$ cat src/rtl/seg7_scan_mux_pkg.sv
// Shared constants for the seven-segment scan multiplexer.
// Glyphs are active-high in {g,f,e,d,c,b,a} order.
package seg7_scan_mux_pkg;

   localparam logic [6:0] GLYPH_0     = 7'h3F;
   localparam logic [6:0] GLYPH_1     = 7'h06;
   localparam logic [6:0] GLYPH_2     = 7'h5B;
   localparam logic [6:0] GLYPH_3     = 7'h4F;
   localparam logic [6:0] GLYPH_4     = 7'h66;
   localparam logic [6:0] GLYPH_5     = 7'h6D;
   localparam logic [6:0] GLYPH_6     = 7'h7D;
   localparam logic [6:0] GLYPH_7     = 7'h07;
   localparam logic [6:0] GLYPH_8     = 7'h7F;
   localparam logic [6:0] GLYPH_9     = 7'h6F;
   localparam logic [6:0] GLYPH_U     = 7'h3E;
   localparam logic [6:0] GLYPH_P     = 7'h73;
   localparam logic [6:0] GLYPH_L     = 7'h38;
   localparam logic [6:0] GLYPH_BLANK = 7'h00;

   localparam logic [3:0] CODE_U     = 4'd10;
   localparam logic [3:0] CODE_P     = 4'd11;
   localparam logic [3:0] CODE_L     = 4'd12;
   localparam logic [3:0] CODE_BLANK = 4'd15;

   // Counter width that stays legal when the range collapses to one value.
   function automatic int cnt_w(input int n);
      return (n > 1) ? $clog2(n) : 1;
   endfunction

endpackage

$ cat src/rtl/seg7_glyph.sv
// Combinational 4-bit display code to 7-segment glyph decoder.
// Codes 13..15 decode to blank.
module seg7_glyph
   import seg7_scan_mux_pkg::*;
(
   input  logic [3:0] code,
   output logic [6:0] seg
);

   always_comb begin
      seg = GLYPH_BLANK;
      unique case (code)
         4'd0:    seg = GLYPH_0;
         4'd1:    seg = GLYPH_1;
         4'd2:    seg = GLYPH_2;
         4'd3:    seg = GLYPH_3;
         4'd4:    seg = GLYPH_4;
         4'd5:    seg = GLYPH_5;
         4'd6:    seg = GLYPH_6;
         4'd7:    seg = GLYPH_7;
         4'd8:    seg = GLYPH_8;
         4'd9:    seg = GLYPH_9;
         CODE_U:  seg = GLYPH_U;
         CODE_P:  seg = GLYPH_P;
         CODE_L:  seg = GLYPH_L;
         default: seg = GLYPH_BLANK;
      endcase
   end

endmodule

$ cat src/rtl/seg7_scan_mux.sv
// Multiplexed seven-segment driver with frame-synchronous updates,
// per-digit blanking, blink and decimal-point control.
module seg7_scan_mux
   import seg7_scan_mux_pkg::*;
#(
   parameter int DIGITS     = 4,
   parameter int SCAN_DIV   = 50000,
   parameter int BLINK_DIV  = 64,
   parameter int ACTIVE_LOW = 0
)(
   input  logic                  clk,
   input  logic                  reset,
   input  logic                  load,
   input  logic [4*DIGITS-1:0]   codes,
   input  logic [DIGITS-1:0]     blank_mask,
   input  logic [DIGITS-1:0]     blink_mask,
   input  logic [DIGITS-1:0]     dp_mask,
   output logic [6:0]            leds,
   output logic                  dp,
   output logic [DIGITS-1:0]     an
);

   localparam int IW = cnt_w(DIGITS);
   localparam int PW = cnt_w(SCAN_DIV);
   localparam int FW = cnt_w(BLINK_DIV);
   localparam logic POL = (ACTIVE_LOW != 0);

   logic [PW-1:0] pcnt;
   logic [IW-1:0] idx;
   logic [FW-1:0] fcnt;
   logic          phase;
   logic          pend;
   logic          tick;
   logic          wrap;

   logic [4*DIGITS-1:0] p_codes, s_codes;
   logic [DIGITS-1:0]   p_blank, s_blank;
   logic [DIGITS-1:0]   p_blink, s_blink;
   logic [DIGITS-1:0]   p_dp,    s_dp;

   logic [3:0]        code_sel;
   logic [6:0]        glyph;
   logic              vis;
   logic [DIGITS-1:0] an_d;
   logic [6:0]        leds_d;
   logic              dp_d;

   assign tick = (pcnt == PW'(SCAN_DIV - 1));
   assign wrap = tick && (idx == IW'(DIGITS - 1));

   always_ff @(posedge clk) begin
      if (reset) begin
         pcnt  <= '0;
         idx   <= '0;
         fcnt  <= '0;
         phase <= 1'b0;
      end else begin
         pcnt <= tick ? '0 : pcnt + PW'(1);
         if (tick)
            idx <= wrap ? '0 : idx + IW'(1);
         if (wrap) begin
            if (fcnt == FW'(BLINK_DIV - 1)) begin
               fcnt  <= '0;
               phase <= ~phase;
            end else begin
               fcnt <= fcnt + FW'(1);
            end
         end
      end
   end

   // Display reads only the shadow copy, swapped at frame boundaries.
   always_ff @(posedge clk) begin
      if (reset) begin
         pend    <= 1'b0;
         p_codes <= '0;
         p_blank <= '0;
         p_blink <= '0;
         p_dp    <= '0;
         s_codes <= {DIGITS{CODE_BLANK}};
         s_blank <= '0;
         s_blink <= '0;
         s_dp    <= '0;
      end else if (wrap) begin
         pend <= 1'b0;
         if (load) begin
            s_codes <= codes;
            s_blank <= blank_mask;
            s_blink <= blink_mask;
            s_dp    <= dp_mask;
         end else if (pend) begin
            s_codes <= p_codes;
            s_blank <= p_blank;
            s_blink <= p_blink;
            s_dp    <= p_dp;
         end
      end else if (load) begin
         pend    <= 1'b1;
         p_codes <= codes;
         p_blank <= blank_mask;
         p_blink <= blink_mask;
         p_dp    <= dp_mask;
      end
   end

   always_comb begin
      code_sel = s_codes[4*idx +: 4];
   end

   seg7_glyph u_glyph (
      .code (code_sel),
      .seg  (glyph)
   );

   always_comb begin
      vis    = !s_blank[idx] && !(s_blink[idx] && phase);
      an_d   = '0;
      leds_d = '0;
      dp_d   = 1'b0;
      if (vis) begin
         an_d[idx] = 1'b1;
         leds_d    = glyph;
         dp_d      = s_dp[idx];
      end
   end

   always_ff @(posedge clk) begin
      if (reset) begin
         an   <= {DIGITS{POL}};
         leds <= {7{POL}};
         dp   <= POL;
      end else begin
         an   <= an_d ^ {DIGITS{POL}};
         leds <= leds_d ^ {7{POL}};
         dp   <= dp_d ^ POL;
      end
   end

endmodule

$ cat config.mk
export PLATFORM = asap7
export DESIGN_NAME = seg7_scan_mux
export DESIGN_NICKNAME = d
export VERILOG_FILES = /design/src/rtl/seg7_scan_mux_pkg.sv /design/src/rtl/seg7_glyph.sv /design/src/rtl/seg7_scan_mux.sv
export SDC_FILE = /design/constraint.sdc
export NUM_CORES = 1
export LEC_CHECK = 0
export ABC_AREA = 1
export BUFFER_PORTS_ARGS = -buffer_cell BUFx4_ASAP7_75t_R
export CAP_MARGIN = 15
export CORE_MARGIN = 2
export CORE_UTILIZATION = 61
export CORNER = TC
export CTS_CLUSTER_SIZE = 8
export DETAILED_ROUTE_END_ITERATION = 6
export GPL_TIMING_DRIVEN = 0
export PLACE_DENSITY = 0.87
export SYNTH_ARGS = -nofsm -noshare
export SYNTH_HDL_FRONTEND = slang
export SYNTH_SLANG_ARGS = --single-unit
$ cat constraint.sdc
# times in ps, capacitances in fF
create_clock -name clk -period 315 [get_ports clk]
set_input_delay 63 -clock clk [delete_from_list [all_inputs] [get_ports clk]]
set_output_delay 63 -clock clk [all_outputs]
set_load 3 [all_outputs]
==> impl_metrics.yaml, run 1 <==
clocking:
  post_cts.repair.setup_buffers: 0
  cts_tree: "built"
  cts.htree.levels: 3
  clk_latency_ps: 66
  cts_root_buf: "BUFx4"
  cts.clk_slew.worst_paths_ps: 26
  ctsHoldBuffers: 0
  cts-buffers-inserted: 9
  clock_sinks: 94
  cts.path.max_buffers: 2
  cts_resized: 0
timing:
  drv_slew: 0
  skew_ps: 4.53
  finalCritPeriodShare_pct: 95.6
  timing.final.ws_setup_ps: 13.8
  fmax_mhz: 3320
  finalSetupTns_ps: 0
  final-hold-violation-count: 0
  tightest_slew_ps: 74.2
  setup_violations: 0
  max_slew_margin_pct: 76.8
  rsz0062_at_grt: "false"
  layout_min_cycle_time_ps: 301
layout:
  final_common_cell: "DFFHQNx1"
  drive_above_1_share_pct: 22.7
  finalNetCount: 715
  fillCellCount: 681
  finalInstanceArea_um2: 87.6
  layout_common_cells: "DFFHQNx1 (94), INVx1 (80), NAND2x1 (78)"
  area_growth_pct: 10.3
  stdcell_count: 770
  antenna_cells: 0
global_routing:
  grt_max_degree: 14
  grt_pass1_wl_mm: 2.21
  grt_pass1_vias: 4834
  grt_usage_pct: 6.89
  globalRoute.totalOverflow: 0
power:
  power_frac_clock_pct: 30.8
  combinationalPowerShare_pct: 12.4
  power.density_nw_per_um2: 7300
  cellInternalPower_uw: 476
  switching_share_pct: 25.5
  seqPwrFrac_pct: 56.8
  power.leakage_uw: 0.0805
  peakVddDrop_v: 0.00282
  p_switching_uw: 163
route:
  routedWlPerCell_um: 1.69
  drt-initial-drc-count: 120
  drc: 0
  ant_nets: 0
  num_vias: 5006
  viasPerCell: 6.50
  routed_wl_mm: 1.30
  drt_pass1_iterations: 4
place:
  gp_congestion: 0.551
  io_buffers: 41
  placed_area_um2: 86.0
  place_ws_ps: 14.7
  dp_cells: 755
  detailed_place_hpwl_mm: 1.05
logic_synthesis:
  syn_avg_cell_area_um2: 0.126
  yosys_register_bits: 94
  async_reset_ff_share_pct: 0
  synth_fp_nets: 663
  synth_flop_cell: "DFFHQNx1"
  syn_inst: 632
  synth_area_um2: 79.4
  yosysWarnings: 1
  synth_top_area_cell: "DFFHQNx1"
  synth.area.top_cells: "DFFHQNx1 (35%), AOI21x1 (11%), NAND2x1 (8.6%)"
  synth.top_cell.area_share_pct: 34.5
  yosysSeqAreaShare_pct: 34.5
  synth_cell_type_count: 32
setup_path:
  critPathKind: "register to register"
  r2r-start: "pcnt[0]$_SDFF_PP0_"
  r2r_slack_ps: 14
  arrival_ps: 355
  rr_endpoint: "s_codes[9]$_SDFFE_PP1P_"
  endpoint_kind: "register"
  crit_path_max_fanout: 10
  critPathLaunchType: "register"
  required_ps: 369
  reg2reg_depth: 8
min_path:
  hp-start: "dp_mask[3]"
  min_path_cells: 3
  hold_class: "input port to register"
  hold-path-endpoint: "p_dp[3]$_SDFFE_PP0P_"
die:
  initial_core_util_pct: 63.3
  fp.dieH_um: 15.4
  die_w_um: 15.4
  dieArea_um2: 237
  num_rows: 41
  core_area_um2: 126
  io_pins: 43
job:
  drv_cap: 0
status:
  status: "finished, final reports clean"
flip-flops by register name, indices dropped and copies added (netlist names):
register / count
leds: 7
pend: 1
p_codes: 16
s_blink: 4
s_dp: 4
an: 4
idx: 2
phase: 1
s_codes: 16
s_blank: 4
p_dp: 4
p_blink: 4
pcnt: 16
fcnt: 6
dp: 1
p_blank: 4
cells in the mapped netlist, types with 7 or more instances:
cell type,count
AOI21x1,72
OAI21x1,53
BUFx2,15
XOR2x2,7
AO21x1,52
INVx1,80
DFFHQNx1,94
AND3x1,11
OA21x2,10
NOR2x1,76
AND2x2,10
NAND2x2,21
NAND2x1,78
cell families (layout without fill, tap and decap cells):
kind of cell / after synthesis / in the layout / share of synthesized area [%]
buf+inv: 120 / 176 / 10.3
flops: 94 / 94 / 34.5
compound gates: 191 / 191 / 26.1
xor+xnor: 7 / 7 / 1.41
simple gates: 220 / 220 / 27.6
critical path: stages, from the launching register on:
cell      delay (ps)
DFFHQNx1          73
NOR2x2            23
NAND2x2           23
NOR2x2            20
NAND3x2           35
NOR2x2            34
BUFx6f            32
AO21x1            30
NAND2x2           14
routing by layer:
layer | global-route usage (%) | vias to the layer above | share of wire [%] | routed length, um
M1 | - | 2101 | - | -
M2 | 15.5 | 2679 | 40 | 525
M3 | 13.6 | 198 | 49 | 639
M4 | 1.80 | 28 | 7.0 | 91
M5 | 2.70 | 0 | 3.5 | 45
M6 | 0 | 0 | 0 | 0
M7 | 0 | - | 0 | 0
power groups by stage:
stage | logic, uW | clock network (uW) | registers (uW)
final | 79.4 | 197 | 363
after global routing | 83.2 | 209 | 363
after CTS | 79.8 | 199 | 363
after detailed placement | 79.6 | 0 | 378
after global placement | 78.4 | 0 | 378
after floorplan | 60.4 | 0 | 377
area by class of cell:
type	instances	area (um2)	area share (%)
inverters	87	3.92	4.48
repair buffers	41	4.18	4.78
well taps	82	2.39	2.73
clock buffers	15	1.57	1.80
plain buffers	33	4.24	4.85
flip-flops and latches	94	27.4	31.3
multi-input cells	418	43.8	50.1
worst max path at each step:
stage                  startpoint                        to  slack (ps)  cells after the start
2_1_floorplan  pcnt[0]$_SDFF_PP0_  s_codes[12]$_SDFFE_PP1P_          36                      8
6_report       pcnt[0]$_SDFF_PP0_   s_codes[9]$_SDFFE_PP1P_          14                      8
5_1_grt        pcnt[8]$_SDFF_PP0_   p_codes[6]$_SDFFE_PP0P_           3                     10
4_1_cts        pcnt[0]$_SDFF_PP0_   s_codes[9]$_SDFFE_PP1P_          16                      8
3_3_place_gp   pcnt[0]$_SDFF_PP0_   s_codes[9]$_SDFFE_PP1P_          20                      8
3_5_place_dp   pcnt[0]$_SDFF_PP0_   s_codes[9]$_SDFFE_PP1P_          15                      8
stage by stage:
| step | total power [uW] | hold WS (ps) | utilization [%] |
|---|---|---|---|
| 4_1_cts | 642 | 23.4 | 69.8 |
| 3_5_place_dp | 457 | 63.6 | 68.5 |
| 6_report | 639 | 26.0 | 69.8 |
| 2_1_floorplan | 438 | 61.5 | - |
| 5_1_grt | 655 | 21.2 | 69.8 |
| 3_3_place_gp | 456 | 63.6 | 68.5 |
Power figures use the tool's default switching activity.
==> run 2: changes to the inputs <==
--- a/config.mk
+++ b/config.mk
@@ -5,16 +5,15 @@
 export SDC_FILE = /design/constraint.sdc
 export NUM_CORES = 1
 export LEC_CHECK = 0
-export ABC_AREA = 1
 export BUFFER_PORTS_ARGS = -buffer_cell BUFx4_ASAP7_75t_R
 export CAP_MARGIN = 15
 export CORE_MARGIN = 2
-export CORE_UTILIZATION = 61
+export CORE_UTILIZATION = 40
 export CORNER = TC
 export CTS_CLUSTER_SIZE = 8
 export DETAILED_ROUTE_END_ITERATION = 6
 export GPL_TIMING_DRIVEN = 0
-export PLACE_DENSITY = 0.87
+export PLACE_DENSITY = 0.64
 export SYNTH_ARGS = -nofsm -noshare
 export SYNTH_HDL_FRONTEND = slang
 export SYNTH_SLANG_ARGS = --single-unit
==> run 2 against run 1 <==
Sequential power barely moved. Setup slack got worse by 1.9 ps. Cell count fell by 15%. Highest routed layer unchanged. Maximum frequency fell by 0.61%. Largest cell class unchanged. Worst hold slack improved by 6.0 ps. Critical path type unchanged. Synthesized cell count fell by 21%. Critical path depth fell by 1. Routed wire length fell by 3.2%. Via count fell by 11%. Sequential share of layout area rose by 4.5 points. Design area fell by 13%. Die area rose by 21%.
==> impl_metrics.yaml, run 2 <==
status:
  status: "finished, final reports clean"
logic_synthesis:
  synth_top_area_cell: "DFFHQNx1"
  yosysMostFrequentCell: "NAND2x1"
  synth_cell_type_count: 37
  synth.area.top_cells: "DFFHQNx1 (41%), NAND2x1 (13%), OA211x2 (8.9%)"
  synth_area_um2: 67.1
  yosysSeqAreaShare_pct: 40.9
  async_reset_ff_share_pct: 0
  syn_avg_cell_area_um2: 0.134
  yosysWarnings: 1
  synthTopCellsByCount: "NAND2x1 (96), DFFHQNx1 (94), OA211x2 (51)"
  syn_inst: 500
  synth.top_cell.area_share_pct: 40.9
  synth_fp_nets: 531
  yosys_register_bits: 94
  synth_flop_cell: "DFFHQNx1"
layout:
  final_common_cell: "NAND2x1"
  fillCellCount: 828
  layout_common_cells: "NAND2x1 (96), DFFHQNx1 (94), OA211x2 (51)"
  regArea_um2: 27.4
  area_growth_pct: 14.2
  reg.largest.list: "p_codes x16, pcnt x16, s_codes x16"
  antenna_cells: 0
  multi_input_area_um2: 34.7
  finalInstanceArea_um2: 76.6
  final_util_pct: 47.0
  finalNetCount: 585
  drive_above_1_share_pct: 37.6
global_routing:
  globalRoute.totalOverflow: 0
  grt_pass1_vias: 4184
  grt_pass1_wl_mm: 2.02
  grt_max_degree: 17
  grt_usage_pct: 5.44
power:
  p_switching_uw: 162
  peakVddDrop_v: 0.00372
  cellInternalPower_uw: 513
  power_frac_clock_pct: 37.1
  combinationalPowerShare_pct: 8.7
  power.density_nw_per_um2: 8810
  power.leakage_uw: 0.0723
  seqPwrFrac_pct: 54.2
  switching_share_pct: 24.0
clocking:
  cts_tree: "built"
  cts.path.max_buffers: 2
  clock_sinks: 94
  cts-buffers-inserted: 9
  cts.htree.levels: 3
  cts_root_buf: "BUFx4"
  ctsHoldBuffers: 0
  cts.clk_slew.worst_paths_ps: 29
  clk_latency_ps: 67
timing:
  final-hold-violation-count: 0
  layout_min_cycle_time_ps: 303
  finalCritPeriodShare_pct: 96.2
  max_slew_margin_pct: 80.4
  drv_slew: 0
  finalSetupTns_ps: 0
  tightest_slew_ps: 62.6
  setup_violations: 0
  rsz0062_at_grt: "false"
  skew_ps: 4.41
  fmax_mhz: 3300
setup_path:
  cp_cell_sequence: "OR4x1, BUFx6f, NOR3x1, AO31x2, BUFx6f, BUFx2, OA211x2"
  critPathLaunchType: "register"
  crit_path_max_fanout: 10
  reg2reg_depth: 7
  critPathKind: "register to register"
  arrival_ps: 357
  required_ps: 369
  critPathMaxStageDelay_ps: 65
  critPathMostFrequentCell: "BUFx6f"
  endpoint_kind: "register"
  cp_slowest_cell: "DFFHQNx1"
die:
  num_rows: 47
  core_area_um2: 163
  dieArea_um2: 287
  initial_core_util_pct: 41.1
  die_w_um: 16.9
  io_pins: 43
  fp.dieH_um: 16.9
route:
  dr_wl_m3_um: 608
  routed_wl_mm: 1.26
  m2Wirelength_um: 520
  wl_m4_um: 86
  ant_nets: 0
  drt-initial-drc-count: 82
  drc: 0
  drt_pass1_iterations: 2
  routedWlPerCell_um: 1.93
  viasPerCell: 6.82
  num_vias: 4452
place:
  placed_area_um2: 74.0
  detailed_place_hpwl_um: 948
  io_buffers: 41
  gp_congestion: 0.548
job:
  drv_cap: 0
min_path:
  min_path_cells: 3
  hold_class: "input port to register"
==> run 2: cell types whose count changed after synthesis, moves of 13 or more <==
cell      delta
AND3x1      +14
AO21x1      -20
AOI211x1    +13
AOI21x1     -70
INVx1       -50
NAND2x1     +18
NAND2x2     -21
NOR2x1      -71
OA211x2     +51
OAI21x1     -44
OR2x2       +19
OR3x1       +15
==> run 2: power groups by stage <==
stage                     logic, uW  registers [uW]  clock network, uW
after floorplan                40.5             380                  0
after detailed placement       57.4             381                  0
final                          58.9             366                250
after global routing           61.6             366                265
after global placement         57.2             381                  0
after CTS                      57.7             366                254
==> run 2: cell type report <==
cell class | count | area share [%]
Buffer | 37 | 4.74
Tap cell | 94 | 3.58
Timing Repair Buffer | 43 | 5.69
Clock inverter | 5 | 0.800
Clock buffer | 11 | 2.34
Multi-Input combinational cell | 339 | 45.3
Sequential cell | 94 | 35.8
Inverter | 30 | 1.73
==> run 2: kinds of logic (layout without fill, tap and decap cells) <==
family | count (synthesis) | count (layout) | synth area share (%)
flip-flops | 94 | 94 | 40.9
buffers and inverters | 67 | 126 | 7.37
AND/OR/NAND/NOR | 206 | 206 | 27.7
XOR/XNOR | 6 | 6 | 1.46
AO/OA/AOI/OAI | 127 | 127 | 22.6
==> run 2: routing by layer <==
layer	track usage, %	up-vias	share of wire [%]
M1	-	1838	-
M4	1.54	46	6.8
M6	0	0	0
M7	0	-	0
M2	12.4	2364	41
M5	1.97	0	3.4
M3	10.6	204	48
==> run 2: final timing paths <==
kind / slack, ps / to / startpoint
worst max-delay path: 12 / p_codes[1]$_SDFFE_PP0P_ / pcnt[2]$_SDFF_PP0_
worst min-delay path: 32 / pcnt[6]$_SDFF_PP0_ / reset
worst max register to register: 12 / p_codes[1]$_SDFFE_PP0P_ / pcnt[2]$_SDFF_PP0_
worst min register to register: 54 / fcnt[5]$_SDFFE_PP0P_ / fcnt[5]$_SDFFE_PP0P_
==> run 2: repair_timing <==
| item | 4_1_cts | 5_1_grt |
|---|---|---|
| setup buffers | 0 | 2 |
| endpoints found under the setup margin | 0 | 23 |
| endpoints found under the hold margin | 0 | 0 |
| resized for setup | 0 | 1 |
==> run 2: critical path, delay by kind of cell (launching register included) <==
| family | cells | cell delay [ps] |
|---|---|---|
| AO/OA/AOI/OAI | 2 | 61 |
| AND/OR/NAND/NOR | 2 | 72 |
| buffers and inverters | 3 | 90 |
| flip-flops | 1 | 65 |
==> run 2: stage by stage <==
| stage | hold WS [ps] | worst slack (ps) | power, uW | std cells |
|---|---|---|---|---|
| final | 32.0 | 11.9 | 675 | 653 |
| after global routing | 26.9 | 0.204 | 693 | 653 |
| after CTS | 28.9 | 4.87 | 677 | 651 |
| after detailed placement | 53.4 | 4.86 | 438 | 635 |
| after global placement | 52.1 | 6.13 | 438 | 635 |
| after floorplan | 50.5 | 21.0 | 421 | 500 |
==> run 3: changes to the inputs <==
--- a/config.mk
+++ b/config.mk
@@ -8,12 +8,12 @@
 export BUFFER_PORTS_ARGS = -buffer_cell BUFx4_ASAP7_75t_R
 export CAP_MARGIN = 15
 export CORE_MARGIN = 2
-export CORE_UTILIZATION = 40
+export CORE_UTILIZATION = 65
 export CORNER = TC
 export CTS_CLUSTER_SIZE = 8
 export DETAILED_ROUTE_END_ITERATION = 6
 export GPL_TIMING_DRIVEN = 0
-export PLACE_DENSITY = 0.64
+export PLACE_DENSITY = 0.92
 export SYNTH_ARGS = -nofsm -noshare
 export SYNTH_HDL_FRONTEND = slang
 export SYNTH_SLANG_ARGS = --single-unit
==> constraint.sdc (replaced) <==
# times in ps, capacitances in fF
create_clock -name clk -period 359 [get_ports clk]
set_input_delay 71.8 -clock clk [delete_from_list [all_inputs] [get_ports clk]]
set_output_delay 71.8 -clock clk [all_outputs]
set_load 3 [all_outputs]
==> run 3 against run 2 <==
First-iteration DRC count is 55% higher. Setup slack improved by 34 ps. Worst hold slack improved by 0.15 ps. Total power fell by 9.9%. Sequential power is 13% lower. Routed wire length is 3.4% lower. Clock-buffer cell count grew 4. Maximum frequency fell by 3.2%. Largest cell class unchanged. Highest routed layer unchanged.
==> impl_metrics.yaml, run 3 (synthesis results as in run 2) <==
layout:
  reg.largest.list: "p_codes x16, pcnt x16, s_codes x16"
  regArea_um2: 27.4
  multi_input_area_um2: 34.7
  layout_common_cells: "NAND2x1 (96), DFFHQNx1 (94), OA211x2 (51)"
  finalNetCount: 583
  antenna_cells: 0
  final_util_pct: 75.2
  final_common_cell: "NAND2x1"
  drive_above_1_share_pct: 37.2
  fillCellCount: 485
  finalInstanceArea_um2: 75.9
  area_growth_pct: 13.2
min_path:
  hold_class: "input port to register"
  hp-start: "reset"
  hold-path-endpoint: "pcnt[6]$_SDFF_PP0_"
  min_path_cells: 3
die:
  core_area_um2: 101
  io_pins: 43
  initial_core_util_pct: 66.5
  num_rows: 37
  die_w_um: 14.2
  dieArea_um2: 200
  fp.dieH_um: 14.2
route:
  wl_m4_um: 110
  routedWlPerCell_um: 1.93
  ant_nets: 0
  drt-initial-drc-count: 127
  dr_wl_m3_um: 592
  viasPerCell: 7.24
  drc: 0
  m2Wirelength_um: 463
  num_vias: 4569
  drt_pass1_iterations: 4
  routed_wl_mm: 1.22
setup_path:
  cp_cell_sequence: "OR4x1, BUFx6f, NOR3x1, AO31x2, BUFx6f, BUFx2, OA211x2"
  r2r_slack_ps: 46
  critPathKind: "register to register"
  critPathMaxStageDelay_ps: 76
  rr_endpoint: "p_codes[15]$_SDFFE_PP0P_"
  critPathLaunchType: "register"
  r2r-start: "pcnt[0]$_SDFF_PP0_"
  endpoint_kind: "register"
  cp_slowest_cell: "DFFHQNx1"
  required_ps: 416
  arrival_ps: 370
  reg2reg_depth: 7
  crit_path_max_fanout: 10
  critPathMostFrequentCell: "BUFx6f"
  critPathLaunch: "pcnt[0]$_SDFF_PP0_"
clocking:
  cts.htree.levels: 3
  post_cts.repair.setup_buffers: 0
  cts.clk_slew.worst_paths_ps: 46
  ctsHoldBuffers: 0
  cts_tree: "built"
  clock_sinks: 94
  clk_latency_ps: 70
  cts_root_buf: "BUFx2"
  cts.path.max_buffers: 2
  cts_resized: 0
  cts-buffers-inserted: 9
timing:
  finalSetupTns_ps: 0
  timing.final.ws_setup_ps: 46.0
  fmax_mhz: 3200
  skew_ps: 7.40
  layout_min_cycle_time_ps: 313
  finalCritPeriodShare_pct: 87.2
  rsz0062_at_grt: "false"
  setup_violations: 0
  tightest_slew_ps: 71.7
  max_slew_margin_pct: 77.6
  final-hold-violation-count: 0
  drv_slew: 0
power:
  power.leakage_uw: 0.0725
  power.density_nw_per_um2: 8010
  peakVddDrop_v: 0.00433
  power_uw: 608
global_routing:
  grt_pass1_wl_mm: 2.01
  globalRoute.totalOverflow: 0
  grt_usage_pct: 7.59
  grt_max_degree: 16
  grt_pass1_vias: 4360
place:
  place_ws_ps: 51.8
  detailed_place_hpwl_um: 907
  io_buffers: 41
  placed_area_um2: 73.4
  gp_congestion: 0.568
job:
  drv_cap: 0
status:
  status: "finished, final reports clean"
-- run 3: how the worst max path moves through the flow --
| stage | endpoint | slack [ps] | depth (start not counted) |
|---|---|---|---|
| after floorplan | pcnt[13]$_SDFF_PP0_ | 65 | 6 |
| after global placement | p_codes[3]$_SDFFE_PP0P_ | 54 | 7 |
| after detailed placement | p_blank[3]$_SDFFE_PP0P_ | 52 | 7 |
| after CTS | p_codes[15]$_SDFFE_PP0P_ | 46 | 7 |
| after global routing | p_codes[15]$_SDFFE_PP0P_ | 36 | 7 |
| final | p_codes[15]$_SDFFE_PP0P_ | 46 | 7 |
-- run 3: layout make-up --
cell class                 instances  area share [%]
buffer                            37            4.78
clock buffer                      15            3.17
clock inverter                     1          0.0961
inverter                          30            1.73
multi-input combinational        339            45.7
sequential                        94            36.1
tap                               74            2.84
timing repair buffer              41            5.51
-- run 3: through the flow --
| step | instances | hold WS [ps] |
|---|---|---|
| after floorplan | 500 | 50.5 |
| after global placement | 615 | 51.6 |
| after detailed placement | 615 | 52.1 |
| after CTS | 631 | 28.3 |
| after global routing | 631 | 25.5 |
| final | 631 | 32.1 |
-- run 3: per-layer routing --
layer	share of wire [%]	vias up	global-route usage, %
M7	0	-	0
M6	0	0	0
M5	4.0	0	2.98
M4	9.0	40	1.99
M3	49	257	15.1
M2	38	2438	17.0
M1	-	1834	-
-- run 3: report_power, final --
group	switching [uW]	total, uW	internal, uW	leakage (uW)
clock	106	237	131	0.00342
sequential	6.34	320	314	0.0207
combinational	23.4	50.5	27.0	0.0484
-- run 3: worst max-delay path: cells and delay by family (launching register included) --
kind	cells	cell delay, ps
compound gates	2	61
buf+inv	3	90
simple gates	2	70
flops	1	76
